This design was run with modified .lib files in place of the original ASAP7 PDK's. Gate delays, capacitances and power were changed (see the excerpt below), so these are not the results of the original ASAP7. The PDK's .lef, .gds and wire RC files are unchanged.

### config.mk
export PLATFORM = asap7
export DESIGN_NAME = deser_queue_top_flat
export DESIGN_NICKNAME = d
export VERILOG_FILES = /design/src/rtl/deser_queue_pkg.sv /design/src/rtl/deser_queue_if.sv /design/src/rtl/byte_fifo.sv /design/src/rtl/deser_shift.sv /design/src/rtl/deser_queue_top.sv /design/src/flat_wrapper.sv
export SDC_FILE = /design/constraint.sdc
export NUM_CORES = 1
export LEC_CHECK = 0
export ABC_AREA = 1
export BC_NLDM_LIB_FILES = /design/modified/asap7sc7p5t_AO_RVT_FF_nldm_211120.lib /design/modified/asap7sc7p5t_INVBUF_RVT_FF_nldm_220122.lib /design/modified/asap7sc7p5t_OA_RVT_FF_nldm_211120.lib /design/modified/asap7sc7p5t_SIMPLE_RVT_FF_nldm_211120.lib /design/modified/asap7sc7p5t_SEQ_RVT_FF_nldm_220123.lib
export BUFFER_PORTS_ARGS = -buffer_cell BUFx2_ASAP7_75t_R
export CAP_MARGIN = 20
export CORE_AREA = 1 1 14.6 14.8
export CORNER = BC
export DETAILED_ROUTE_END_ITERATION = 7
export DIE_AREA = 0 0 15.6 15.8
export HOLD_SLACK_MARGIN = 15.0
export SKIP_CTS_REPAIR_TIMING = 1
export SLEW_MARGIN = 20
export SYNTH_ARGS = -nofsm -noshare
export SYNTH_HDL_FRONTEND = slang
export SYNTH_SLANG_ARGS = --single-unit
### constraint.sdc
# times in ps, capacitances in fF
create_clock -name clk -period 270 [get_ports clk]
set_clock_uncertainty 5 [all_clocks]
set_input_delay 13.5 -clock clk [delete_from_list [all_inputs] [get_ports clk]]
set_output_delay 13.5 -clock clk [all_outputs]
set_load 5 [all_outputs]
### src/rtl/deser_queue_pkg.sv
// Shared defaults and types for the bit-serial to byte-queue front end.
package deser_queue_pkg;
  localparam int DATA_WIDTH_DEF  = 8;
  localparam int QUEUE_DEPTH_DEF = 8;

  typedef logic [7:0] byte_t;
endpackage

### src/rtl/deser_queue_if.sv
// Serial input strobes, pop request and popped byte between source/consumer and the queue.
interface deser_queue_if
  import deser_queue_pkg::*;
#(
  parameter int DATA_WIDTH = DATA_WIDTH_DEF
);
  logic                  data_in;
  logic                  write_in;
  logic                  dequeue_in;
  logic [DATA_WIDTH-1:0] queue_data_out;

  modport master (output data_in, output write_in, output dequeue_in, input queue_data_out);
  modport slave  (input data_in, input write_in, input dequeue_in, output queue_data_out);
endinterface

### src/rtl/byte_fifo.sv
// Word queue with registered pop output; push is dropped when full, pop ignored when empty.
module byte_fifo
  import deser_queue_pkg::*;
#(
  parameter int DATA_WIDTH = DATA_WIDTH_DEF,
  parameter int DEPTH      = QUEUE_DEPTH_DEF
) (
  input  logic                  clk,
  input  logic                  rst_n,
  input  logic                  push,
  input  logic [DATA_WIDTH-1:0] push_data,
  input  logic                  pop,
  output logic [DATA_WIDTH-1:0] rd_data
);
  localparam int AW    = $clog2(DEPTH);
  localparam int PTR_W = AW + 1;

  logic [DATA_WIDTH-1:0] mem [DEPTH];
  logic [PTR_W-1:0]      wr_ptr;
  logic [PTR_W-1:0]      rd_ptr;
  logic                  full;
  logic                  empty;

  // Extra pointer MSB distinguishes full from empty when the index bits match.
  assign empty = (wr_ptr == rd_ptr);
  assign full  = (wr_ptr[AW] != rd_ptr[AW]) && (wr_ptr[AW-1:0] == rd_ptr[AW-1:0]);

  always_ff @(posedge clk or negedge rst_n) begin
    if (!rst_n) begin
      wr_ptr  <= '0;
      rd_ptr  <= '0;
      rd_data <= '0;
      for (int unsigned i = 0; i < DEPTH; i++) begin
        mem[i] <= '0;
      end
    end else begin
      if (push && !full) begin
        mem[wr_ptr[AW-1:0]] <= push_data;
        wr_ptr              <= wr_ptr + PTR_W'(1);
      end
      if (pop && !empty) begin
        rd_data <= mem[rd_ptr[AW-1:0]];
        rd_ptr  <= rd_ptr + PTR_W'(1);
      end
    end
  end
endmodule

### src/rtl/deser_shift.sv
// Assembles MSB-first serial bits into words; pulses valid for one cycle per completed word.
module deser_shift
  import deser_queue_pkg::*;
#(
  parameter int DATA_WIDTH = DATA_WIDTH_DEF
) (
  input  logic                  clk,
  input  logic                  rst_n,
  input  logic                  data_in,
  input  logic                  write_in,
  output logic [DATA_WIDTH-1:0] byte_out,
  output logic                  valid
);
  localparam int CNT_W = $clog2(DATA_WIDTH);
  localparam logic [CNT_W-1:0] LAST = CNT_W'(DATA_WIDTH - 1);

  logic [DATA_WIDTH-1:0] shift;
  logic [CNT_W-1:0]      count;

  always_ff @(posedge clk or negedge rst_n) begin
    if (!rst_n) begin
      shift    <= '0;
      count    <= '0;
      byte_out <= '0;
      valid    <= 1'b0;
    end else begin
      valid <= 1'b0;
      if (write_in) begin
        shift <= {shift[DATA_WIDTH-2:0], data_in};
        if (count == LAST) begin
          count    <= '0;
          byte_out <= {shift[DATA_WIDTH-2:0], data_in};
          valid    <= 1'b1;
        end else begin
          count <= count + CNT_W'(1);
        end
      end
    end
  end
endmodule

### src/rtl/deser_queue_top.sv
// Serial-to-byte deserializer feeding a byte queue, each half with its own synchronized reset.
module deser_queue_top
  import deser_queue_pkg::*;
#(
  parameter int DATA_WIDTH  = DATA_WIDTH_DEF,
  parameter int QUEUE_DEPTH = QUEUE_DEPTH_DEF
) (
  input  logic          clk,
  input  logic          deserializer_rst,
  input  logic          queue_rst,
  deser_queue_if.slave  bus
);
  logic [1:0]            des_sync;
  logic [1:0]            que_sync;
  logic [DATA_WIDTH-1:0] word;
  logic                  word_valid;

  // Asynchronous assert, two-flop synchronized deassert for each reset domain.
  always_ff @(posedge clk or negedge deserializer_rst) begin
    if (!deserializer_rst) des_sync <= '0;
    else                   des_sync <= {des_sync[0], 1'b1};
  end

  always_ff @(posedge clk or negedge queue_rst) begin
    if (!queue_rst) que_sync <= '0;
    else            que_sync <= {que_sync[0], 1'b1};
  end

  deser_shift #(
    .DATA_WIDTH (DATA_WIDTH)
  ) u_shift (
    .clk      (clk),
    .rst_n    (des_sync[1]),
    .data_in  (bus.data_in),
    .write_in (bus.write_in),
    .byte_out (word),
    .valid    (word_valid)
  );

  byte_fifo #(
    .DATA_WIDTH (DATA_WIDTH),
    .DEPTH      (QUEUE_DEPTH)
  ) u_fifo (
    .clk       (clk),
    .rst_n     (que_sync[1]),
    .push      (word_valid),
    .push_data (word),
    .pop       (bus.dequeue_in),
    .rd_data   (bus.queue_data_out)
  );
endmodule

### src/flat_wrapper.sv
// flat-port wrapper written by rule: the top's interface ports become plain ports
module deser_queue_top_flat import deser_queue_pkg::*;
#(
  parameter int DATA_WIDTH  = DATA_WIDTH_DEF,
  parameter int QUEUE_DEPTH = QUEUE_DEPTH_DEF
)
  (clk, deserializer_rst, queue_rst, bus_data_in, bus_write_in, bus_dequeue_in, bus_queue_data_out);
  deser_queue_if #(.DATA_WIDTH(DATA_WIDTH)) bus_i ();
  input  logic clk;
  input  logic deserializer_rst;
  input  logic queue_rst;
  input wire logic [$bits(bus_i.data_in)-1:0] bus_data_in;
  input wire logic [$bits(bus_i.write_in)-1:0] bus_write_in;
  input wire logic [$bits(bus_i.dequeue_in)-1:0] bus_dequeue_in;
  output wire logic [$bits(bus_i.queue_data_out)-1:0] bus_queue_data_out;
  assign bus_i.data_in = bus_data_in;
  assign bus_i.write_in = bus_write_in;
  assign bus_i.dequeue_in = bus_dequeue_in;
  assign bus_queue_data_out = bus_i.queue_data_out;
  deser_queue_top #(.DATA_WIDTH(DATA_WIDTH), .QUEUE_DEPTH(QUEUE_DEPTH)) u_core (.clk(clk), .deserializer_rst(deserializer_rst), .queue_rst(queue_rst), .bus(bus_i));
endmodule
### asap7_excerpts/config.mk
# Excerpt of asap7/config.mk
# The design's config.mk overrides what is set with ?=.
export DONT_USE_CELLS          = *x1p*_ASAP7* *xp*_ASAP7*
export DONT_USE_CELLS          += SDF* ICG*
export IO_PLACER_H             ?= M4
export IO_PLACER_V             ?= M5
export MIN_ROUTING_LAYER       ?= M2
export MIN_CLK_ROUTING_LAYER   ?= M4
export MAX_ROUTING_LAYER       ?= M7
### asap7_excerpts/tech.lef
# Excerpt of asap7/lef/asap7_tech_1x_201209.lef
LAYER M2
  TYPE ROUTING ;
  DIRECTION HORIZONTAL ;
  WIDTH 0.018 ;
  PITCH 0.045 0.036 ;
END M2
LAYER M3
  TYPE ROUTING ;
  DIRECTION VERTICAL ;
  PITCH 0.036 ;
  WIDTH 0.018 ;
END M3
LAYER M4
  TYPE ROUTING ;
  DIRECTION HORIZONTAL ;
  PITCH 0.048 ;
  WIDTH 0.024 ;
END M4
LAYER M5
  TYPE ROUTING ;
  DIRECTION VERTICAL ;
  PITCH 0.048 ;
  WIDTH 0.024 ;
END M5
LAYER M6
  TYPE ROUTING ;
  DIRECTION HORIZONTAL ;
  PITCH 0.064 ;
  WIDTH 0.032 ;
END M6
LAYER M7
  TYPE ROUTING ;
  DIRECTION VERTICAL ;
  PITCH 0.064 ;
  WIDTH 0.032 ;
  TYPE ROUTING ;
  DIRECTION VERTICAL ;
END M7
# Excerpt of asap7/lef/asap7sc7p5t_28_R_1x_220121a.lef
SITE asap7sc7p5t
  CLASS CORE ;
  SIZE 0.054 BY 0.270 ;
END asap7sc7p5t
### asap7_excerpts/setRC.tcl
# Excerpt of asap7/setRC.tcl
# kohm/um and fF/um, for estimates until the routed wires are extracted.
set_layer_rc -layer M2 -resistance 4.62311E-02 -capacitance 1.84542E-01
set_layer_rc -layer M3 -resistance 3.63251E-02 -capacitance 1.53955E-01
set_layer_rc -layer M4 -resistance 2.03083E-02 -capacitance 1.89434E-01
set_layer_rc -layer M5 -resistance 1.93005E-02 -capacitance 1.71593E-01
set_layer_rc -layer M6 -resistance 1.18619E-02 -capacitance 1.76146E-01
set_layer_rc -layer M7 -resistance 1.25311E-02 -capacitance 1.47030E-01
set_wire_rc -signal -resistance 3.23151E-02 -capacitance 1.73323E-01
set_wire_rc -clock -resistance 5.13971E-02 -capacitance 1.44549E-01
### asap7_excerpts/modified/cells.lib
/* modified .lib (not the original values) */
/* Excerpt of the modified library that the flow read. It holds, for a selection of cell families,
   the type with the most total area after synthesis (run 1). It also covers part of the worst setup
   path after synthesis (run 1). Delay tables are given for some arcs of that path, cut to the rows
   and columns near its slews and loads. Further tables are examples, with their first few index
   points only. All files have the units and conditions of the first. Other cells, attributes and
   tables are omitted. */
/* /design/modified/asap7sc7p5t_AO_RVT_FF_nldm_211120.lib (modified) */
library (asap7sc7p5t_AO_RVT_FF_nldm_211120) {
  delay_model : table_lookup;
  capacitive_load_unit (1,ff);
  leakage_power_unit : "1pW";
  time_unit : "1ps";
  voltage_unit : "1V";
  input_threshold_pct_fall : 50;
  input_threshold_pct_rise : 50;
  nom_voltage : 0.77;
  output_threshold_pct_fall : 50;
  output_threshold_pct_rise : 50;
  slew_lower_threshold_pct_fall : 10;
  slew_lower_threshold_pct_rise : 10;
  slew_upper_threshold_pct_fall : 90;
  slew_upper_threshold_pct_rise : 90;
  lu_table_template (delay_template_7x7_x1) {
    variable_1 : input_net_transition;
    variable_2 : total_output_net_capacitance;
  }
  power_lut_template (power_template_7x7_x1) {
    variable_1 : input_transition_time;
    variable_2 : total_output_net_capacitance;
  }
  cell (AOI21x1_ASAP7_75t_R) {
    area : 0.11664;
    leakage_power () {
      value : 77.5609;
    }
    pin (Y) {
      direction : output;
      function : "(!A1 * !B) + (!A2 * !B)";
      timing () {
        related_pin : "A1";
        timing_sense : negative_unate;
        timing_type : combinational;
        cell_rise (delay_template_7x7_x1) {
          index_1 ("5, 10");
          index_2 ("0.36, 0.72, 1.44");
          values ( \
            "4.89387, 5.74358, 7.36257", \
            "5.66485, 6.60946, 8.2565" \
          );
        }
      }
      internal_power () {
        related_pin : "B";
        when : "(!A1 * !A2)";
        rise_power (power_template_7x7_x1) {
          index_1 ("5, 10");
          index_2 ("0.36, 0.72");
          values ( \
            "0.253344, 0.257074", \
            "0.249081, 0.25115" \
          );
        }
      }
    }
    pin (A1) {
      direction : input;
      capacitance : 1.31418;
      rise_capacitance : 1.29668;
      fall_capacitance : 1.31418;
    }
    pin (A2) {
      direction : input;
      capacitance : 1.15516;
      rise_capacitance : 1.15417;
      fall_capacitance : 1.15516;
    }
    pin (B) {
      direction : input;
      capacitance : 1.31612;
      rise_capacitance : 1.31612;
      fall_capacitance : 1.31348;
    }
  }
}
/* /design/modified/asap7sc7p5t_INVBUF_RVT_FF_nldm_220122.lib (modified) */
library (asap7sc7p5t_INVBUF_RVT_FF_nldm_211120) {
  lu_table_template (delay_template_7x7_x1) {
    variable_1 : input_net_transition;
    variable_2 : total_output_net_capacitance;
  }
  power_lut_template (power_template_7x7_x1) {
    variable_1 : input_transition_time;
    variable_2 : total_output_net_capacitance;
  }
  cell (BUFx2_ASAP7_75t_R) {
    area : 0.0729;
    leakage_power () {
      value : 94.8067;
    }
    pin (Y) {
      direction : output;
      function : "A";
    }
    pin (A) {
      direction : input;
      capacitance : 0.611665;
      rise_capacitance : 0.611665;
      fall_capacitance : 0.611308;
    }
  }
  cell (BUFx3_ASAP7_75t_R) {
    area : 0.08748;
    pin (Y) {
      direction : output;
      function : "A";
      timing () {
        related_pin : "A";
        timing_sense : positive_unate;
        timing_type : combinational;
        cell_rise (delay_template_7x7_x1) {
          index_1 ("5, 10");
          index_2 ("5.76, 11.52, 23.04, 46.08");
          values ( \
            "14.39, 19.12, 28.2716, 46.4212", \
            "15.7213, 20.4446, 29.5974, 47.7443" \
          );
        }
      }
    }
    pin (A) {
      direction : input;
      capacitance : 0.735124;
      rise_capacitance : 0.734968;
      fall_capacitance : 0.735124;
    }
  }
  cell (INVx1_ASAP7_75t_R) {
    area : 0.04374;
    leakage_power () {
      value : 30.9854;
    }
    pin (Y) {
      direction : output;
      function : "!A";
      timing () {
        related_pin : "A";
        timing_sense : negative_unate;
        timing_type : combinational;
        cell_rise (delay_template_7x7_x1) {
          index_1 ("20, 40, 80");
          index_2 ("2.88, 5.76, 11.52");
          values ( \
            "20.2536, 29.8342, 48.7767", \
            "27.0153, 38.5668, 57.8097", \
            "36.3649, 51.9162, 75.2138" \
          );
        }
      }
      internal_power () {
        related_pin : "A";
        rise_power (power_template_7x7_x1) {
          index_1 ("5, 10, 20");
          index_2 ("0.72, 1.44");
          values ( \
            "0.112402, 0.115764", \
            "0.108224, 0.110247", \
            "0.109683, 0.110474" \
          );
        }
      }
    }
    pin (A) {
      direction : input;
      capacitance : 0.676879;
      rise_capacitance : 0.676841;
      fall_capacitance : 0.676879;
    }
  }
}
/* /design/modified/asap7sc7p5t_SIMPLE_RVT_FF_nldm_211120.lib (modified) */
library (asap7sc7p5t_SIMPLE_RVT_FF_nldm_250407) {
  lu_table_template (delay_template_7x7) {
    variable_1 : input_net_transition;
    variable_2 : total_output_net_capacitance;
  }
  cell (AND2x4_ASAP7_75t_R) {
    area : 0.1458;
    cell_leakage_power : 98.7028;
    leakage_power () {
      value : 98.7028;
    }
    pin (Y) {
      direction : output;
      function : "(A * B)";
    }
    pin (A) {
      direction : input;
      capacitance : 1.12829;
      rise_capacitance : 1.12829;
      fall_capacitance : 1.10568;
    }
    pin (B) {
      direction : input;
      capacitance : 1.0873;
      rise_capacitance : 1.08537;
      fall_capacitance : 1.0873;
    }
  }
  cell (AND3x1_ASAP7_75t_R) {
    area : 0.08748;
    pin (Y) {
      direction : output;
      function : "(A * B * C)";
      timing () {
        related_pin : "A";
        timing_sense : positive_unate;
        timing_type : combinational;
        cell_rise (delay_template_7x7) {
          index_1 ("40, 80, 160");
          index_2 ("0.72, 1.44");
          values ( \
            "17.6774, 19.6772", \
            "21.3517, 23.372", \
            "26.4958, 28.6409" \
          );
        }
      }
    }
    pin (A) {
      direction : input;
      capacitance : 0.653322;
      rise_capacitance : 0.652422;
      fall_capacitance : 0.653322;
    }
    pin (B) {
      direction : input;
      capacitance : 0.612447;
      rise_capacitance : 0.612447;
      fall_capacitance : 0.601276;
    }
    pin (C) {
      direction : input;
      capacitance : 0.645417;
      rise_capacitance : 0.645417;
      fall_capacitance : 0.633478;
    }
  }
  cell (NAND2x1_ASAP7_75t_R) {
    area : 0.08748;
    cell_leakage_power : 61.3392;
    leakage_power () {
      value : 61.3392;
    }
    pin (Y) {
      direction : output;
      function : "(!A) + (!B)";
      timing () {
        related_pin : "A";
        timing_sense : negative_unate;
        timing_type : combinational;
        cell_fall (delay_template_7x7) {
          index_1 ("5, 10");
          index_2 ("0.72, 1.44");
          values ( \
            "5.4425, 6.88245", \
            "6.26565, 7.8643" \
          );
        }
      }
    }
    pin (A) {
      direction : input;
      capacitance : 1.14372;
      rise_capacitance : 1.14372;
      fall_capacitance : 1.10803;
    }
    pin (B) {
      direction : input;
      capacitance : 1.14538;
      rise_capacitance : 1.14368;
      fall_capacitance : 1.14538;
    }
  }
  cell (NOR2x1_ASAP7_75t_R) {
    area : 0.08748;
    cell_leakage_power : 33.9459;
    leakage_power () {
      value : 33.9459;
    }
    pin (Y) {
      direction : output;
      function : "(!A * !B)";
      timing () {
        related_pin : "A";
        timing_sense : negative_unate;
        timing_type : combinational;
        cell_rise (delay_template_7x7) {
          index_1 ("5, 10, 20");
          index_2 ("0.72, 1.44");
          values ( \
            "7.82545, 10.0042", \
            "9.23107, 11.4793", \
            "11.042, 13.7225" \
          );
        }
      }
    }
    pin (A) {
      direction : input;
      capacitance : 1.24196;
      rise_capacitance : 1.20013;
      fall_capacitance : 1.24196;
    }
    pin (B) {
      direction : input;
      capacitance : 1.25878;
      rise_capacitance : 1.25878;
      fall_capacitance : 1.25654;
    }
  }
  cell (OR2x2_ASAP7_75t_R) {
    area : 0.08748;
    cell_leakage_power : 115.343;
    leakage_power () {
      value : 115.343;
    }
    pin (Y) {
      direction : output;
      function : "(A) + (B)";
      timing () {
        related_pin : "A";
        timing_sense : positive_unate;
        timing_type : combinational;
        cell_rise (delay_template_7x7) {
          index_1 ("5, 10, 20");
          index_2 ("1.44, 2.88");
          values ( \
            "13.2838, 15.4743", \
            "14.7353, 16.92", \
            "17.4709, 19.6556" \
          );
        }
      }
    }
    pin (A) {
      direction : input;
      capacitance : 0.643013;
      rise_capacitance : 0.628892;
      fall_capacitance : 0.643013;
    }
    pin (B) {
      direction : input;
      capacitance : 0.640687;
      rise_capacitance : 0.640687;
      fall_capacitance : 0.640048;
    }
  }
  cell (TIEHIx1_ASAP7_75t_R) {
    area : 0.04374;
    cell_leakage_power : 0.467017;
    leakage_power () {
      value : 0.467017;
    }
    pin (H) {
      direction : output;
      function : "1";
    }
  }
  cell (XNOR2x2_ASAP7_75t_R) {
    area : 0.16038;
    pin (Y) {
      direction : output;
      function : "(A * B) + (!A * !B)";
      timing () {
        related_pin : "B";
        timing_sense : non_unate;
        timing_type : combinational;
        cell_rise (delay_template_7x7) {
          index_1 ("20, 40, 80");
          index_2 ("1.44, 2.88");
          values ( \
            "23.407, 25.5811", \
            "26.8646, 29.041", \
            "31.8578, 34.0453" \
          );
        }
      }
    }
    pin (A) {
      direction : input;
      capacitance : 1.19046;
      rise_capacitance : 1.18341;
      fall_capacitance : 1.19046;
    }
    pin (B) {
      direction : input;
      capacitance : 1.11577;
      rise_capacitance : 1.11577;
      fall_capacitance : 1.01004;
    }
  }
  cell (XOR2x2_ASAP7_75t_R) {
    area : 0.16038;
    cell_leakage_power : 130.908;
    leakage_power () {
      value : 130.908;
    }
    pin (Y) {
      direction : output;
      function : "(A * !B) + (!A * B)";
    }
    pin (A) {
      direction : input;
      capacitance : 1.09541;
      rise_capacitance : 1.01059;
      fall_capacitance : 1.09541;
    }
    pin (B) {
      direction : input;
      capacitance : 1.18991;
      rise_capacitance : 1.18991;
      fall_capacitance : 1.18272;
    }
  }
}
/* /design/modified/asap7sc7p5t_SEQ_RVT_FF_nldm_220123.lib (modified) */
library (asap7sc7p5t_SEQ_RVT_FF_nldm_220123) {
  lu_table_template (delay_template_7x7) {
    variable_1 : input_net_transition;
    variable_2 : total_output_net_capacitance;
  }
  power_lut_template (passive_power_template_7x1) {
    variable_1 : input_transition_time;
  }
  cell (DFFASRHQNx1_ASAP7_75t_R) {
    area : 0.37908;
    leakage_power () {
      value : 104.869;
    }
    pin (QN) {
      direction : output;
      function : "IQN";
      timing () {
        related_pin : "CLK";
        timing_sense : non_unate;
        timing_type : rising_edge;
        cell_fall (delay_template_7x7) {
          index_1 ("5, 10");
          index_2 ("2.88, 5.76, 11.52");
          values ( \
            "39.2755, 47.3675, 60.4176", \
            "40.5674, 48.6569, 61.7065" \
          );
        }
      }
    }
    pin (CLK) {
      direction : input;
      capacitance : 0.573593;
      rise_capacitance : 0.573593;
      fall_capacitance : 0.573372;
      internal_power () {
        when : "(!D * !RESETN * !SETN * !QN)";
        rise_power (passive_power_template_7x1) {
          index_1 ("5, 10, 20");
          values ( \
            "0.32781, 0.323067, 0.318473" \
          );
        }
      }
    }
    pin (D) {
      direction : input;
      capacitance : 0.710709;
      rise_capacitance : 0.710709;
      fall_capacitance : 0.707383;
    }
    pin (RESETN) {
      direction : input;
      capacitance : 0.915316;
      rise_capacitance : 0.915316;
      fall_capacitance : 0.912345;
    }
    pin (SETN) {
      direction : input;
      capacitance : 1.32748;
      rise_capacitance : 1.32481;
      fall_capacitance : 1.32748;
    }
    ff (IQN,IQNN) {
      clear : "!SETN";
      clocked_on : "CLK";
      next_state : "!D";
      preset : "!RESETN";
    }
  }
}
The following results are with the modified .lib, not the original.
### Word-level counts from Yosys, hierarchy flattened

Index checks and enable logic that the tools add are counted.

| word-level totals | value |
|---|---|
| output and inout bits | 8 |
| memories kept | 0 |
| bits in writable memories | 0 |
| bits of input ports | 6 |
| bits in latches | 0 |
| bits in read-only memories | 0 |
| bits in registers | 103 |

| operators by class | value |
|---|---|
| $lt $le $gt $ge | 3 |
| reductions and logical operators | 7 |
| equality and inequality tests | 4 |
| shift operators | 0 |
| bitwise operators | 2 |
| multiplexer cells | 9 |
| div/mod/pow operators | 0 |
| multipliers | 0 |
| $add $sub $neg | 3 |

Operator list:

| operator | number |
|---|---|
| bitwise mux 64 bit | 1 |
| binary-select mux 8 bit (select 3 bit) | 1 |
| demux 8 bit (select 3 bit) | 1 |
| 2-to-1 mux 8 bit | 3 |
| adder 4 x 1 -> 4 bit (second input constant) | 2 |
| greater-or-equal comparator 4 bit (second input constant) | 2 |
| inverter 3 -> 4 bit | 2 |
| equality test 4 bit | 1 |
| logical AND 1 bit | 4 |
| less-than comparator 4 x 1 -> 1 bit (second input constant) | 1 |
| adder 3 x 1 -> 3 bit (second input constant) | 1 |
| equality test 3 bit | 1 |
| equality test 3 bit (second input constant) | 1 |
| 2-to-1 mux 3 bit | 1 |
| zero test 1 bit | 2 |
| 2-to-1 mux 1 bit | 2 |
| AND reduction 2 bit | 1 |
| != test 1 bit | 1 |

### Logic depth before layout (Yosys ltp)

Gate-level depths: netlist (run 1).

| logic depth | value |
|---|---|
| word-level depth | 6 |
| depth in mapped cells | 9 |
| depth with buffers taken out | 6 |

### Modules after synthesis

Synthesis (run 1) repeated with hierarchy kept, for this count alone.

| unflattened totals | value |
|---|---|
| cells, all modules | 573 |
| area, all modules | 82.610 um^2 |

Modules (own cells, without submodules):

| module | instances | sequential area each (um^2) | area an instance (um^2) | cells each |
|---|---|---|---|---|
| byte_fifo | 1 | 30.326 | 68.293 | 490 |
| deser_shift | 1 | 7.203 | 12.466 | 74 |
| deser_queue_top | 1 | 1.516 | 1.852 | 9 |

### Least setup slack after synthesis (run 1)

Ideal clock, no wire load.

| timing | value |
|---|---|
| path type | register to register |
| start | register u_core.u_fifo.wr_ptr[0] |
| end | register u_core.u_fifo.wr_ptr[3] |
| stages on the path, launching flop included | 7 |
| library setup time | 12.6 ps |
| arrival time | 159.1 ps |
| setup slack | 93.3 ps |
| cell sequence | DFFASRHQNx1 -> INVx1 -> AND3x1 -> BUFx3 -> XNOR2x2 -> NAND2x1 -> NAND2x1 |

| on the way | value |
|---|---|
| longest elaborated chain between the ends | 4 |
| elaborated cells on any way between the ends | 5 |

Ends and longest elaborated chain:

| item | RTL line | RTL |
|---|---|---|
| from (decl) | byte_fifo.sv:19 | `logic [PTR_W-1:0] wr_ptr;` |
| from (signal assigned) | byte_fifo.sv:39 | `wr_ptr <= wr_ptr + PTR_W'(1);` |
| branches (longest 4 deep; another with adder 4 x 1 -> 4 bit) | n/a |  |

Parallel ways; which one is timed is not known.
A chain may end at the register's enable or synchronous reset.

### Worst setup path in the final report (run 1)

| timing | value |
|---|---|
| start | register u_core.u_fifo.rd_ptr[0] |
| end | register u_core.u_fifo.mem[0] (netlist name) |

| on the way | value |
|---|---|
| longest elaborated chain between the ends | 4 |

Ends and longest elaborated chain:

| item | RTL line | RTL |
|---|---|---|
| from (decl) | byte_fifo.sv:20 | `logic [PTR_W-1:0] rd_ptr;` |
| from (signal assigned) | byte_fifo.sv:43 | `rd_ptr <= rd_ptr + PTR_W'(1);` |
| equality test 3 bit | byte_fifo.sv:26 | `assign full = (wr_ptr[AW] != rd_ptr[AW]) && (wr_ptr[AW-1:0] == rd_ptr[AW-1:0]);` |
| logical AND 1 bit | byte_fifo.sv:26 |  |
| zero test 1 bit | byte_fifo.sv:37 | `if (push && !full) begin` |
| logical AND 1 bit | byte_fifo.sv:37 |  |
| to (signal, indexed assignment) | byte_fifo.sv:38 | `mem[wr_ptr[AW-1:0]] <= push_data;` |
| to (decl) | byte_fifo.sv:18 | `logic [DATA_WIDTH-1:0] mem [DEPTH];` |

Every way passes these cells.

### Cells and area after synthesis (run 1), for the excerpt's cell types

Instances and area:

| cell | number | area (um^2) |
|---|---|---|
| DFFASRHQNx1 | 103 | 39.045 |
| AOI21x1 | 157 | 18.312 |
| INVx1 | 92 | 4.024 |
| NAND2x1 | 34 | 2.974 |
| NOR2x1 | 26 | 2.274 |
| BUFx2 | 30 | 2.187 |
| XOR2x2 | 7 | 1.123 |
| AND2x4 | 7 | 1.021 |
| AND3x1 | 10 | 0.875 |
| BUFx3 | 5 | 0.437 |
| XNOR2x2 | 2 | 0.321 |
| OR2x2 | 2 | 0.175 |
| TIEHIx1 | 1 | 0.044 |
| types not in the excerpt (7) | 91 | 8.617 |
| total | 567 | 81.429 |

### Slew, load and delay along the worst setup path after synthesis (run 1)

Ideal clock, no wire load.

| start of the path | value |
|---|---|
| path type | register to register |
| launch clock arrival | 0.0 ps |

Arcs:

| cell | arc | edges | input transition (ps) | fanout | load (fF) | cell delay (ps) | arrival at the output (ps) |
|---|---|---|---|---|---|---|---|
| DFFASRHQNx1 | CLK -> QN | rise -> fall | 0.0 | 7 | 6.28 | 47.3 | 47.3 |
| INVx1 | A -> Y | fall -> rise | 36.0 | 6 | 4.94 | 33.6 | 80.9 |
| AND3x1 | A -> Y | rise -> rise | 45.6 | 1 | 0.73 | 18.2 | 99.1 |
| BUFx3 | A -> Y | rise -> rise | 7.6 | 10 | 12.07 | 20.2 | 119.4 |
| XNOR2x2 | B -> Y | rise -> rise | 24.0 | 1 | 1.14 | 23.7 | 143.0 |
| NAND2x1 | A -> Y | rise -> fall | 8.0 | 1 | 1.11 | 6.8 | 149.8 |
| NAND2x1 | A -> Y | fall -> rise | 11.2 | 1 | 0.71 | 9.3 | 159.1 |

| at the end point | value |
|---|---|
| arrival time | 159.1 ps |
| data required time | 252.4 ps |
| setup slack | 93.3 ps |

The following results are with the modified .lib, not the original.
==> impl_metrics.csv, run 1 <==
group,metric,value,unit
logic_synthesis,ys_warn_count,1,
detailed_routing,vias_per_cell,6.32,
floorplanning,num_rows,50,
clock_network,clock_sinks,103,
worst_setup_path,crit_cells,7,
logic_synthesis,synthCells,567,
sta,worst_pin_slew,163,ps
detailed_routing,highest_layer,"M5",
floorplanning,die_h,15.8,um
logic_synthesis,ys_seq_area_frac,0.479,
sta,slew_viol_final,0,
layout,utilization,0.506,
worst_setup_path,crit_top_cell,"AOI21x1",
detailed_routing,route.m3.wl,838,um
logic_synthesis,yosysTopAreaCellShare,0.479,
detailed_routing,drcViolationCount,0,
worst_setup_path,cp-start-kind,"flip-flop",
floorplanning,start_util,0.445,
clock_network,h-tree-depth,3,
pwr,p_leak,31.3,nW
layout,nNetsFinal,695,
clock_network,clk_latency,47,ps
sta,finalSetupViolations,0,
status,status,"completed",
layout,diodes,0,
sta,rsz0062_at_grt,"false",
global_routing,grt_first_pass_wirelength,2450,um
worst_setup_path,reg2reg_slack,51,ps
worst_setup_path,path_cells,"XNOR2x1 > AND3x1 > AOI21x1 > BUFx6f > BUFx3 > AOI21x1 > AOI21x1",
worst_setup_path,startpoint,"u_core.u_fifo.rd_ptr[0]",
sta,fin_setup_tns,0,ps
sta,fmax,4560,MHz
clock_network,cts_buffers,9,
logic_synthesis,yosysMostFrequentCell,"AOI21x1",
global_routing,grt_max_degree,47,
worst_setup_path,worstPathArrival,249,ps
worst_setup_path,worstPathMaxFanout,46,
logic_synthesis,synthesis.area,81.4,um^2
layout,drive_gt1_frac,0.135,
worst_setup_path,cp-endpoint,"u_core.u_fifo.mem[0]",
placement,portBuffers,13,
clock_network,clockBufferDepth,2,
worst_setup_path,cp.required,300,ps
detailed_routing,via_count,5019,
worst_setup_path,crit_family,"flip-flops",
placement,place_congestion,0.575,
logic_synthesis,synthArstFlopShare,1.00,
sta,post-route-period-util,0.813,
floorplanning,core,183,um^2
worst_hold_path,min_path_type,"input port to flip-flop",
run,maxCapViolCount,0,
worst_setup_path,cp_slowest_cell,"DFFASRHQNx1",
detailed_routing,ant_nets,0,
logic_synthesis,ys_types,20,
logic_synthesis,yosys_register_bits,103,
detailed_routing,wire_per_inst,1.97,um
pwr,vdd_drop_max,0.00789,V
global_routing,grt-ovfl-total,0,
worst_setup_path,endpoint_kind,"flip-flop",
floorplanning,die_x,15.6,um
clock_network,root_buffer,"BUFx4",
detailed_routing,wl_m4,90,um
logic_synthesis,synth_area_leader_cell,"DFFASRHQNx1",
floorplanning,design.portCount,14,
worst_setup_path,timing.rr.end,"u_core.u_fifo.mem[0]",
worst_setup_path,cp_num_buf_inv,2,
floorplanning,die_area,246,um^2
placement,placedCellCount,752,
worst_setup_path,reg2reg_depth,7,
detailed_routing,firstDrtPassIters,3,
clock_network,cts_tree,"done",
placement,post-dp-hpwl,1070,um
logic_synthesis,avgSynthCellArea,0.144,um^2
detailed_routing,wl,1560,um
sta,hold_viol_final,0,
layout,syn_to_final_growth,13.6,%
detailed_routing,m2Wirelength,612,um
layout,finalNonFillerCells,794,
global_routing,grt_use_total,0.0802,
worst_setup_path,max_stage_delay,62,ps
worst_setup_path,crit_type,"flip-flop to flip-flop",
clock_network,clk_pin_slew,25,ps
pwr,powerDensity,30600,nW/um^2
sta,setup_ws,50.6,ps
global_routing,grt_pass1_vias,4492,
logic_synthesis,synth-main-ff-cell,"DFFASRHQNx1",
placement,place_ws,58.4,ps
worst_setup_path,r2r_start,"u_core.u_fifo.rd_ptr[0]",
logic_synthesis,synthTopCellsByArea,"DFFASRHQNx1 48%, AOI21x1 22%, AO21x1 7.6%",
logic_synthesis,synthTopCellsByCount,"157 x AOI21x1, 103 x DFFASRHQNx1, 92 x INVx1",
sta,relSlewSlack,0.492,
sta,post-route-min-period,219,ps
detailed_routing,drt_iter0_markers,70,
## metrics by stage
| stage | total power, mW | hold WS, ps | area (um^2) |
|---|---|---|---|
| final | 2.83 | 18.0 | 92.5 |
| after CTS | 2.83 | -49.1 | 90.6 |
| after floorplan | 2.26 | -5.70 | 86.0 |
| after detailed placement | 2.39 | 3.83 | 87.2 |
| after global routing | 2.94 | 15.6 | 92.5 |
| after global placement | 2.37 | 3.79 | 87.2 |
## how the worst min path moves through the flow
stage / start / end / slack (ps) / depth (start not counted)
after floorplan: deserializer_rst / u_core.des_sync[0] / -6 / 0
final: bus_write_in / u_core.u_shift.shift[1] / 18 / 5
after detailed placement: deserializer_rst / u_core.des_sync[0] / 4 / 1
after CTS: deserializer_rst / u_core.des_sync[0] / -49 / 1
after global placement: deserializer_rst / u_core.des_sync[1] / 4 / 1
after global routing: bus_write_in / u_core.u_shift.shift[2] / 16 / 5
## worst reg2reg max path: stages (launching register included)
cell and delay [ps]:
DFFASRHQNx1 62, XNOR2x1 23, AND3x1 14, AOI21x1 13, BUFx6f 30, BUFx3 38
AOI21x1 12, AOI21x1 10
## cells in the final DEF, fill, tap and decap left out
master and count:
TIEHIx1 105, AOI21x1 157, DFFASRHQNx1 103, AND2x2 5, INVx1 91, NAND2x1 34, BUFx2 39, BUFx6f 3
OR2x2 2, BUFx3 9, INVx3 1, AO21x1 71, CKINVDCx8 1, XOR2x2 7, CKINVDCx6p67 1, INVx2 3
XNOR2x2 2, XNOR2x1 3, AND3x1 10, NOR2x1 26, BUFx24 2, BUFx4 9, CKINVDCx5p33 3, AND2x4 7
## kinds of logic (layout without fill, tap and decap cells)
| logic type | count (synthesis) | in the layout | share of synthesized area |
|---|---|---|---|
| xor+xnor | 12 | 12 | 0.0242 |
| other cells | 1 | 105 | 0.000537 |
| flops | 103 | 103 | 0.479 |
| buf+inv | 139 | 162 | 0.0994 |
| compound gates | 228 | 228 | 0.301 |
| simple gates | 84 | 84 | 0.0953 |
## report_power, final
group / total, mW / internal, mW / switching, mW
sequential: 1.08 / 0.812 / 0.264
clock: 0.456 / 0.205 / 0.250
combinational: 1.30 / 0.426 / 0.876
total: 2.83 / 1.44 / 1.39
## area by class of cell
class / count / area (um^2)
fill: 965 / 90.5
sequential: 103 / 39.0
multi-input combinational: 324 / 34.2
tie: 105 / 4.59
inverter: 95 / 4.23
timing repair buffer: 51 / 4.07
tap: 100 / 2.92
clock buffer: 11 / 1.79
clock inverter: 5 / 1.63
## layer usage
layer	track usage	vias to the layer above
M7	0	-
M6	0	0
M5	0.0189	0
M4	0.0156	16
M3	0.170	170
M2	0.186	2896
M1	-	1937
## flip-flops by register name (all words and copies together), names as in the netlist
signal,cells
u_core.u_shift.count,3
u_core.u_fifo.mem,64
u_core.u_fifo.wr_ptr,4
u_core.u_shift.byte_out,8
u_core.des_sync,2
u_core.u_fifo.rd_data,8
u_core.u_fifo.rd_ptr,4
u_core.u_shift.valid,1
u_core.u_shift.shift,7
u_core.que_sync,2
(Power assumes the default switching activity.)
==> run 2, diff against run 1 <==
--- a/config.mk
+++ b/config.mk
@@ -5,14 +5,14 @@
 export SDC_FILE = /design/constraint.sdc
 export NUM_CORES = 1
 export LEC_CHECK = 0
-export ABC_AREA = 1
+export ABC_AREA = 0
 export BC_NLDM_LIB_FILES = /design/modified/asap7sc7p5t_AO_RVT_FF_nldm_211120.lib /design/modified/asap7sc7p5t_INVBUF_RVT_FF_nldm_220122.lib /design/modified/asap7sc7p5t_OA_RVT_FF_nldm_211120.lib /design/modified/asap7sc7p5t_SIMPLE_RVT_FF_nldm_211120.lib /design/modified/asap7sc7p5t_SEQ_RVT_FF_nldm_220123.lib
 export BUFFER_PORTS_ARGS = -buffer_cell BUFx2_ASAP7_75t_R
 export CAP_MARGIN = 20
-export CORE_AREA = 1 1 14.6 14.8
+export CORE_AREA = 1 1 14.2 14.4
 export CORNER = BC
 export DETAILED_ROUTE_END_ITERATION = 7
-export DIE_AREA = 0 0 15.6 15.8
+export DIE_AREA = 0 0 15.2 15.4
 export HOLD_SLACK_MARGIN = 15.0
 export SKIP_CTS_REPAIR_TIMING = 1
 export SLEW_MARGIN = 20
==> constraint.sdc (replaced) <==
# times in ps, capacitances in fF
create_clock -name clk -period 222 [get_ports clk]
set_clock_uncertainty 5 [all_clocks]
set_input_delay 11.1 -clock clk [delete_from_list [all_inputs] [get_ports clk]]
set_output_delay 11.1 -clock clk [all_outputs]
set_load 5 [all_outputs]
The following results are with the modified .lib, not the original.
==> run 2 against run 1 <==
  * The run now ends with negative setup slack unresolved
  * Sequential share of layout area increased by 2.5 points
  * First-iteration DRC count grew 47%
  * Die area fell by 5.0%
  * Critical path type unchanged
  * Largest cell class unchanged
  * Largest power group is now registers
==> impl_metrics.csv, run 2 <==
group,metric,value,unit
worst_setup_path,cp-start-kind,"flip-flop",
detailed_routing,ant_nets,0,
layout,n_fill_cell,854,
placement,placed_area,83.0,um^2
logic_synthesis,yosysTopAreaCellShare,0.510,
floorplanning,die_x,15.2,um
layout,utilization,0.503,
global_routing,grt_first_pass_wirelength,2420,um
worst_setup_path,cp.required,258,ps
sta,fin_setup_tns,-496,ps
clock_network,cts_tree,"done",
status,status,"complete, but fails checks",
floorplanning,die_h,15.4,um
floorplanning,die_area,234,um^2
status,violations,"negative setup slack",
worst_setup_path,worstPathArrival,283,ps
logic_synthesis,ys_types,26,
worst_setup_path,r2r_start,"u_core.u_fifo.rd_ptr[3]",
placement,placedCellCount,661,
clock_network,h-tree-depth,3,
logic_synthesis,synthesis.area,76.6,um^2
floorplanning,num_rows,49,
worst_setup_path,reg2reg_slack,-25,ps
layout,layout_common_cells,"105 x TIEHIx1, 103 x DFFASRHQNx1, 74 x AOI21x1",
worst_setup_path,crit_type,"flip-flop to flip-flop",
clock_network,root_buffer,"BUFx4",
global_routing,grt_pass1_vias,4230,
layout,nNetsFinal,608,
placement,place_ws,25.5,ps
pwr,vdd_drop_max,0.00963,V
global_routing,grt_max_degree,81,
worst_setup_path,cp-endpoint,"u_core.u_fifo.mem[26]",
logic_synthesis,ys_warn_count,1,
clock_network,cts_buffers,9,
logic_synthesis,synthCells,474,
layout,fin_area,87.4,um^2
worst_setup_path,worstPathMaxFanout,65,
detailed_routing,vias_per_cell,7.09,
logic_synthesis,synthArstFlopShare,1.00,
layout,max_flop_register,"u_core.u_fifo.mem",
layout,drive_gt1_frac,0.250,
placement,portBuffers,13,
worst_setup_path,reg2reg_depth,5,
sta,hold_viol_final,0,
clock_network,clk_latency,46,ps
worst_hold_path,hold_start,"bus_write_in",
global_routing,grt-ovfl-total,0,
detailed_routing,drt_iter0_markers,103,
sta,setup_ws,-24.5,ps
worst_setup_path,endpoint_kind,"flip-flop",
sta,rsz0062_at_grt,"false",
placement,post-dp-hpwl,1060,um
worst_setup_path,startpoint,"u_core.u_fifo.rd_ptr[3]",
clock_network,clock_sinks,103,
worst_setup_path,path_cells,"XNOR2x2 > OR4x1 > BUFx6f > NAND2x2 > AOI21x1",
pwr,powerDensity,36000,nW/um^2
detailed_routing,drcViolationCount,0,
worst_hold_path,min_path_type,"input port to flip-flop",
logic_synthesis,ys_seq_area_frac,0.510,
layout,largest_reg_flops,64,
clock_network,clockBufferDepth,2,
detailed_routing,firstDrtPassIters,4,
floorplanning,start_util,0.441,
logic_synthesis,synth_area_leader_cell,"DFFASRHQNx1",
sta,post-route-min-period,247,ps
detailed_routing,wire_per_inst,2.22,um
placement,place_congestion,0.551,
logic_synthesis,synthTopCellsByArea,"DFFASRHQNx1 51%, AOI21x1 11%, NAND2x1 7.9%",
global_routing,grt_use_total,0.0821,
logic_synthesis,yosys_register_bits,103,
worst_setup_path,timing.rr.end,"u_core.u_fifo.mem[26]",
pwr,p_total,3.15,mW
layout,finalNonFillerCells,703,
floorplanning,core,174,um^2
layout,reg_top3,"u_core.u_fifo.mem x64, u_core.u_fifo.rd_data x8, u_core.u_shift.byte_out x8",
layout,diodes,0,
sta,post-route-period-util,1.11,
sta,finalSetupViolations,36,
logic_synthesis,synthTopCellsByCount,"103 x DFFASRHQNx1, 74 x AOI21x1, 69 x NAND2x1",
worst_setup_path,max_stage_delay,58,ps
clock_network,clk_pin_slew,23,ps
logic_synthesis,synth-main-ff-cell,"DFFASRHQNx1",
layout,syn_to_final_growth,14.0,%
layout,mostFrequentLayoutCell,"TIEHIx1",
run,maxCapViolCount,0,
detailed_routing,via_count,4983,
detailed_routing,wl,1560,um
sta,slew_viol_final,0,
sta,relSlewSlack,0.446,
sta,hold_ws,20.7,ps
sta,fmax,4060,MHz
logic_synthesis,avgSynthCellArea,0.162,um^2
floorplanning,design.portCount,14,
pwr,p_leak,29.8,nW
logic_synthesis,yosysMostFrequentCell,"DFFASRHQNx1",
worst_setup_path,cp_slowest_cell,"NAND2x2",
sta,worst_pin_slew,177,ps
[run 2: changes by cell type in the layout (fill, tap and decap cells not counted), sizes merged, moves of 5 or more]
cell / delta
AND4: +5
AO21: -63
NAND2: +44
AND3: +53
AOI21: -83
INV: -73
OA21: +14
NOR2: -20
AO33: +16
OA31: +8
XNOR2: +7
[run 2: cell families after synthesis]
group           after synthesis  share of synthesized area
flops                       103                      0.510
xor+xnor                     17                     0.0356
simple gates                171                      0.205
other cells                   1                   0.000571
buf+inv                      61                     0.0546
compound gates              121                      0.195
[run 2: final cells by class]
class	instances	area, um^2	share of cell area
clock inverters	3	0.744	0.00851
inverters	21	0.962	0.0110
repair buffers	53	4.33	0.0496
well taps	98	2.86	0.0327
tie cells	105	4.59	0.0526
clock buffers	11	1.47	0.0169
flip-flops and latches	103	39.0	0.447
multi-input cells	309	33.4	0.382
[run 2: critical path: cells and delay by family, from the launching register on]
family	cells	cell delay [ps]
and+or+nand+nor	2	82
DFF	1	45
buffers and inverters	1	19
xor gates and xnor gates	1	28
AOI/OAI and AO/OA	1	10
[run 2: per-layer routing]
layer  up-vias  track usage  wire (um)
M6           0            0          0
M1        1769            -          -
M3         243        0.153        765
M7           -            0          0
M4          13       0.0204        109
M2        2958        0.217        669
M5           0       0.0148         16
[run 2: report_power, final]
part | internal, mW | switching [mW]
combinational | 0.548 | 0.779
clock | 0.188 | 0.264
sequential | 1.03 | 0.340
total | 1.76 | 1.38
[run 2: worst min-delay path by stage]
stage                              endpoint  slack, ps  cells past startpoint
CTS                      u_core.que_sync[1]        -49                      1
floorplan                u_core.des_sync[0]         -8                      0
finish              u_core.u_shift.shift[3]         21                      7
detailed placement       u_core.des_sync[0]          1                      1
global placement         u_core.des_sync[1]          1                      1
global route        u_core.u_shift.shift[2]         19                      7
==> run 3, diff against run 2 <==
==> constraint.sdc (replaced) <==
# times in ps, capacitances in fF
create_clock -name clk -period 222 [get_ports clk]
set_clock_uncertainty 5 [all_clocks]
set_input_delay 44.4 -clock clk [delete_from_list [all_inputs] [get_ports clk]]
set_output_delay 44.4 -clock clk [all_outputs]
set_load 5 [all_outputs]
The following results are with the modified .lib, not the original.
==> run 3 against run 2 <==
  * The run still ends with negative setup slack unresolved
  * Routed wire length is 2.6% lower
  * Cell count is 1.7% lower
  * Total power is 1.6% higher
  * Sequential share of layout area hardly changed
  * Flip-flop and latch count stayed put
  * Final area hardly changed
  * Worst setup slack better by 22 ps
  * Critical endpoint is now u_core.u_fifo.mem[17]
  * Largest power group unchanged
==> impl_metrics.csv, run 3 (same netlist as run 2, synthesis figures left out) <==
group,metric,value,unit
global_routing,use_m2,0.195,
sta,post-route-min-period,224,ps
worst_setup_path,timing.rr.end,"u_core.u_fifo.mem[17]",
worst_setup_path,max_stage_delay,51,ps
run,maxCapViolCount,0,
floorplanning,die_x,15.2,um
detailed_routing,drcViolationCount,0,
layout,finalNonFillerCells,691,
clock_network,h-tree-depth,3,
worst_setup_path,cp.required,259,ps
pwr,vdd_drop_max,0.00831,V
sta,slew_viol_final,0,
detailed_routing,firstDrtPassIters,4,
detailed_routing,wl,1520,um
clock_network,clockBufferDepth,2,
worst_hold_path,min_path_type,"input port to flip-flop",
layout,layout_common_cells,"105 x TIEHIx1, 103 x DFFASRHQNx1, 74 x AOI21x1",
worst_setup_path,endpoint_kind,"flip-flop",
global_routing,grt_busiest_layer,"M2",
layout,nNetsFinal,594,
worst_setup_path,worstPathMaxFanout,48,
worst_setup_path,reg2reg_depth,5,
floorplanning,start_util,0.441,
floorplanning,die_area,234,um^2
clock_network,clock_sinks,103,
layout,drive_gt1_frac,0.234,
layout,diodes,0,
global_routing,grt-ovfl-total,0,
global_routing,grt_pass1_vias,4332,
placement,place_congestion,0.558,
worst_hold_path,hold_end,"u_core.u_shift.shift[1]",
layout,largest_reg_flops,64,
layout,mostFrequentLayoutCell,"TIEHIx1",
detailed_routing,vias_per_cell,6.97,
placement,placedCellCount,665,
worst_hold_path,hold_depth,4,
detailed_routing,drt_iter0_markers,112,
worst_setup_path,crit_type,"flip-flop to flip-flop",
worst_hold_path,hold_start,"bus_write_in",
clock_network,cts_buffers,9,
worst_setup_path,cp-start-kind,"flip-flop",
sta,worst_pin_slew,159,ps
detailed_routing,via_count,4819,
floorplanning,core,174,um^2
sta,finalSetupViolations,14,
clock_network,clk_pin_slew,27,ps
pwr,powerDensity,36600,nW/um^2
clock_network,clk_latency,47,ps
sta,hold_viol_final,0,
sta,relSlewSlack,0.503,
worst_setup_path,cp_num_buf_inv,1,
global_routing,grt_use_m4,0.0251,
floorplanning,num_rows,49,
sta,post-route-period-util,1.01,
clock_network,root_buffer,"BUFx4",
clock_network,cts_tree,"done",
worst_setup_path,path_cells,"XNOR2x2 > OR4x1 > BUFx6f > NAND2x2 > AOI21x1",
status,status,"complete, but fails checks",
sta,fmax,4460,MHz
worst_setup_path,worstPathArrival,261,ps
detailed_routing,ant_nets,0,
layout,reg_top3,"u_core.u_fifo.mem x64, u_core.u_fifo.rd_data x8, u_core.u_shift.byte_out x8",
status,violations,"negative setup slack",
worst_setup_path,cp_slowest_cell,"NAND2x2",
worst_setup_path,reg2reg_slack,-2,ps
sta,fin_setup_tns,-13.7,ps
global_routing,grt_max_degree,49,
worst_setup_path,r2r_start,"u_core.u_fifo.rd_ptr[3]",
global_routing,use_m3,0.162,
detailed_routing,wire_per_inst,2.20,um
worst_setup_path,crit_family,"simple AND/OR/NAND/NOR gates",
layout,syn_to_final_growth,14.1,%
sta,rsz0062_at_grt,"false",
global_routing,grt_first_pass_wirelength,2370,um
sta,setup_ws,-2.36,ps
floorplanning,design.portCount,14,
pwr,p_leak,30.0,nW
global_routing,grt_use_total,0.0809,
layout,max_flop_register,"u_core.u_fifo.mem",
floorplanning,die_h,15.4,um
placement,portBuffers,13,
placement,post-dp-hpwl,1090,um
-- run 3: changes by cell type in the layout (fill, tap and decap cells not counted) --
| cell | change |
|---|---|
| CKINVDCx8 | +2 |
| INVx5 | +1 |
| BUFx4f | -1 |
| CKINVDCx10 | +1 |
| INVx3 | -1 |
| BUFx2 | -18 |
| BUFx10 | -1 |
| BUFx3 | +1 |
| BUFx6f | +4 |
-- run 3: worst max path at each step --
stage,start,end,slack (ps),cells past startpoint
floorplan,u_core.u_fifo.rd_ptr[2],u_core.u_fifo.rd_data[0],47,5
global placement,u_core.u_fifo.rd_ptr[1],u_core.u_fifo.rd_data[0],31,6
detailed placement,u_core.u_fifo.rd_ptr[3],u_core.u_fifo.rd_data[5],29,4
CTS,u_core.u_fifo.rd_ptr[3],u_core.u_fifo.rd_data[2],25,4
global route,u_core.u_fifo.rd_ptr[3],u_core.u_fifo.mem[17],4,5
finish,u_core.u_fifo.rd_ptr[3],u_core.u_fifo.mem[17],-2,5
-- run 3: through the flow --
| stage | total power, mW | hold WS, ps | instance area, um^2 | setup slack [ps] | utilization |
|---|---|---|---|---|---|
| final | 3.20 | 20.4 | 87.4 | -2.36 | 0.504 |
| after global routing | 3.30 | 18.7 | 87.4 | 3.82 | 0.504 |
| after CTS | 3.20 | -17.7 | 86.7 | 24.8 | 0.499 |
| after detailed placement | 2.71 | 24.2 | 83.6 | 28.9 | 0.481 |
| after global placement | 2.70 | 23.9 | 83.6 | 30.6 | 0.481 |
| after floorplan | 2.52 | 23.4 | 81.2 | 46.8 | - |
-- run 3: routing by layer --
| layer | wire length [um] | part of all wire |
|---|---|---|
| M2 | 607 | 0.40 |
| M3 | 775 | 0.51 |
| M6 | 0 | 0 |
| M5 | 20 | 0.013 |
| M4 | 116 | 0.076 |
| M7 | 0 | 0 |
-- run 3: worst register-to-register path, stage by stage, from the launching register on --
cell and delay [ps]:
DFFASRHQNx1 46, XNOR2x2 28, OR4x1 23, BUFx6f 15
NAND2x2 93, AOI21x1 10
-- run 3: power by group --
group          total (mW)  internal, mW  switching (mW)
registers            1.36          1.03           0.337
clock network       0.502         0.193           0.309
logic                1.33         0.554           0.776
-- run 3: layout make-up --
cell class                 instances  area (um^2)
clock buffer                      10         1.36
clock inverter                     6         1.76
fill                             890         86.2
inverter                          21        0.962
multi-input combinational        309         33.4
sequential                       103         39.0
tap                               98         2.86
tie                              105         4.59
timing repair buffer              39         3.48
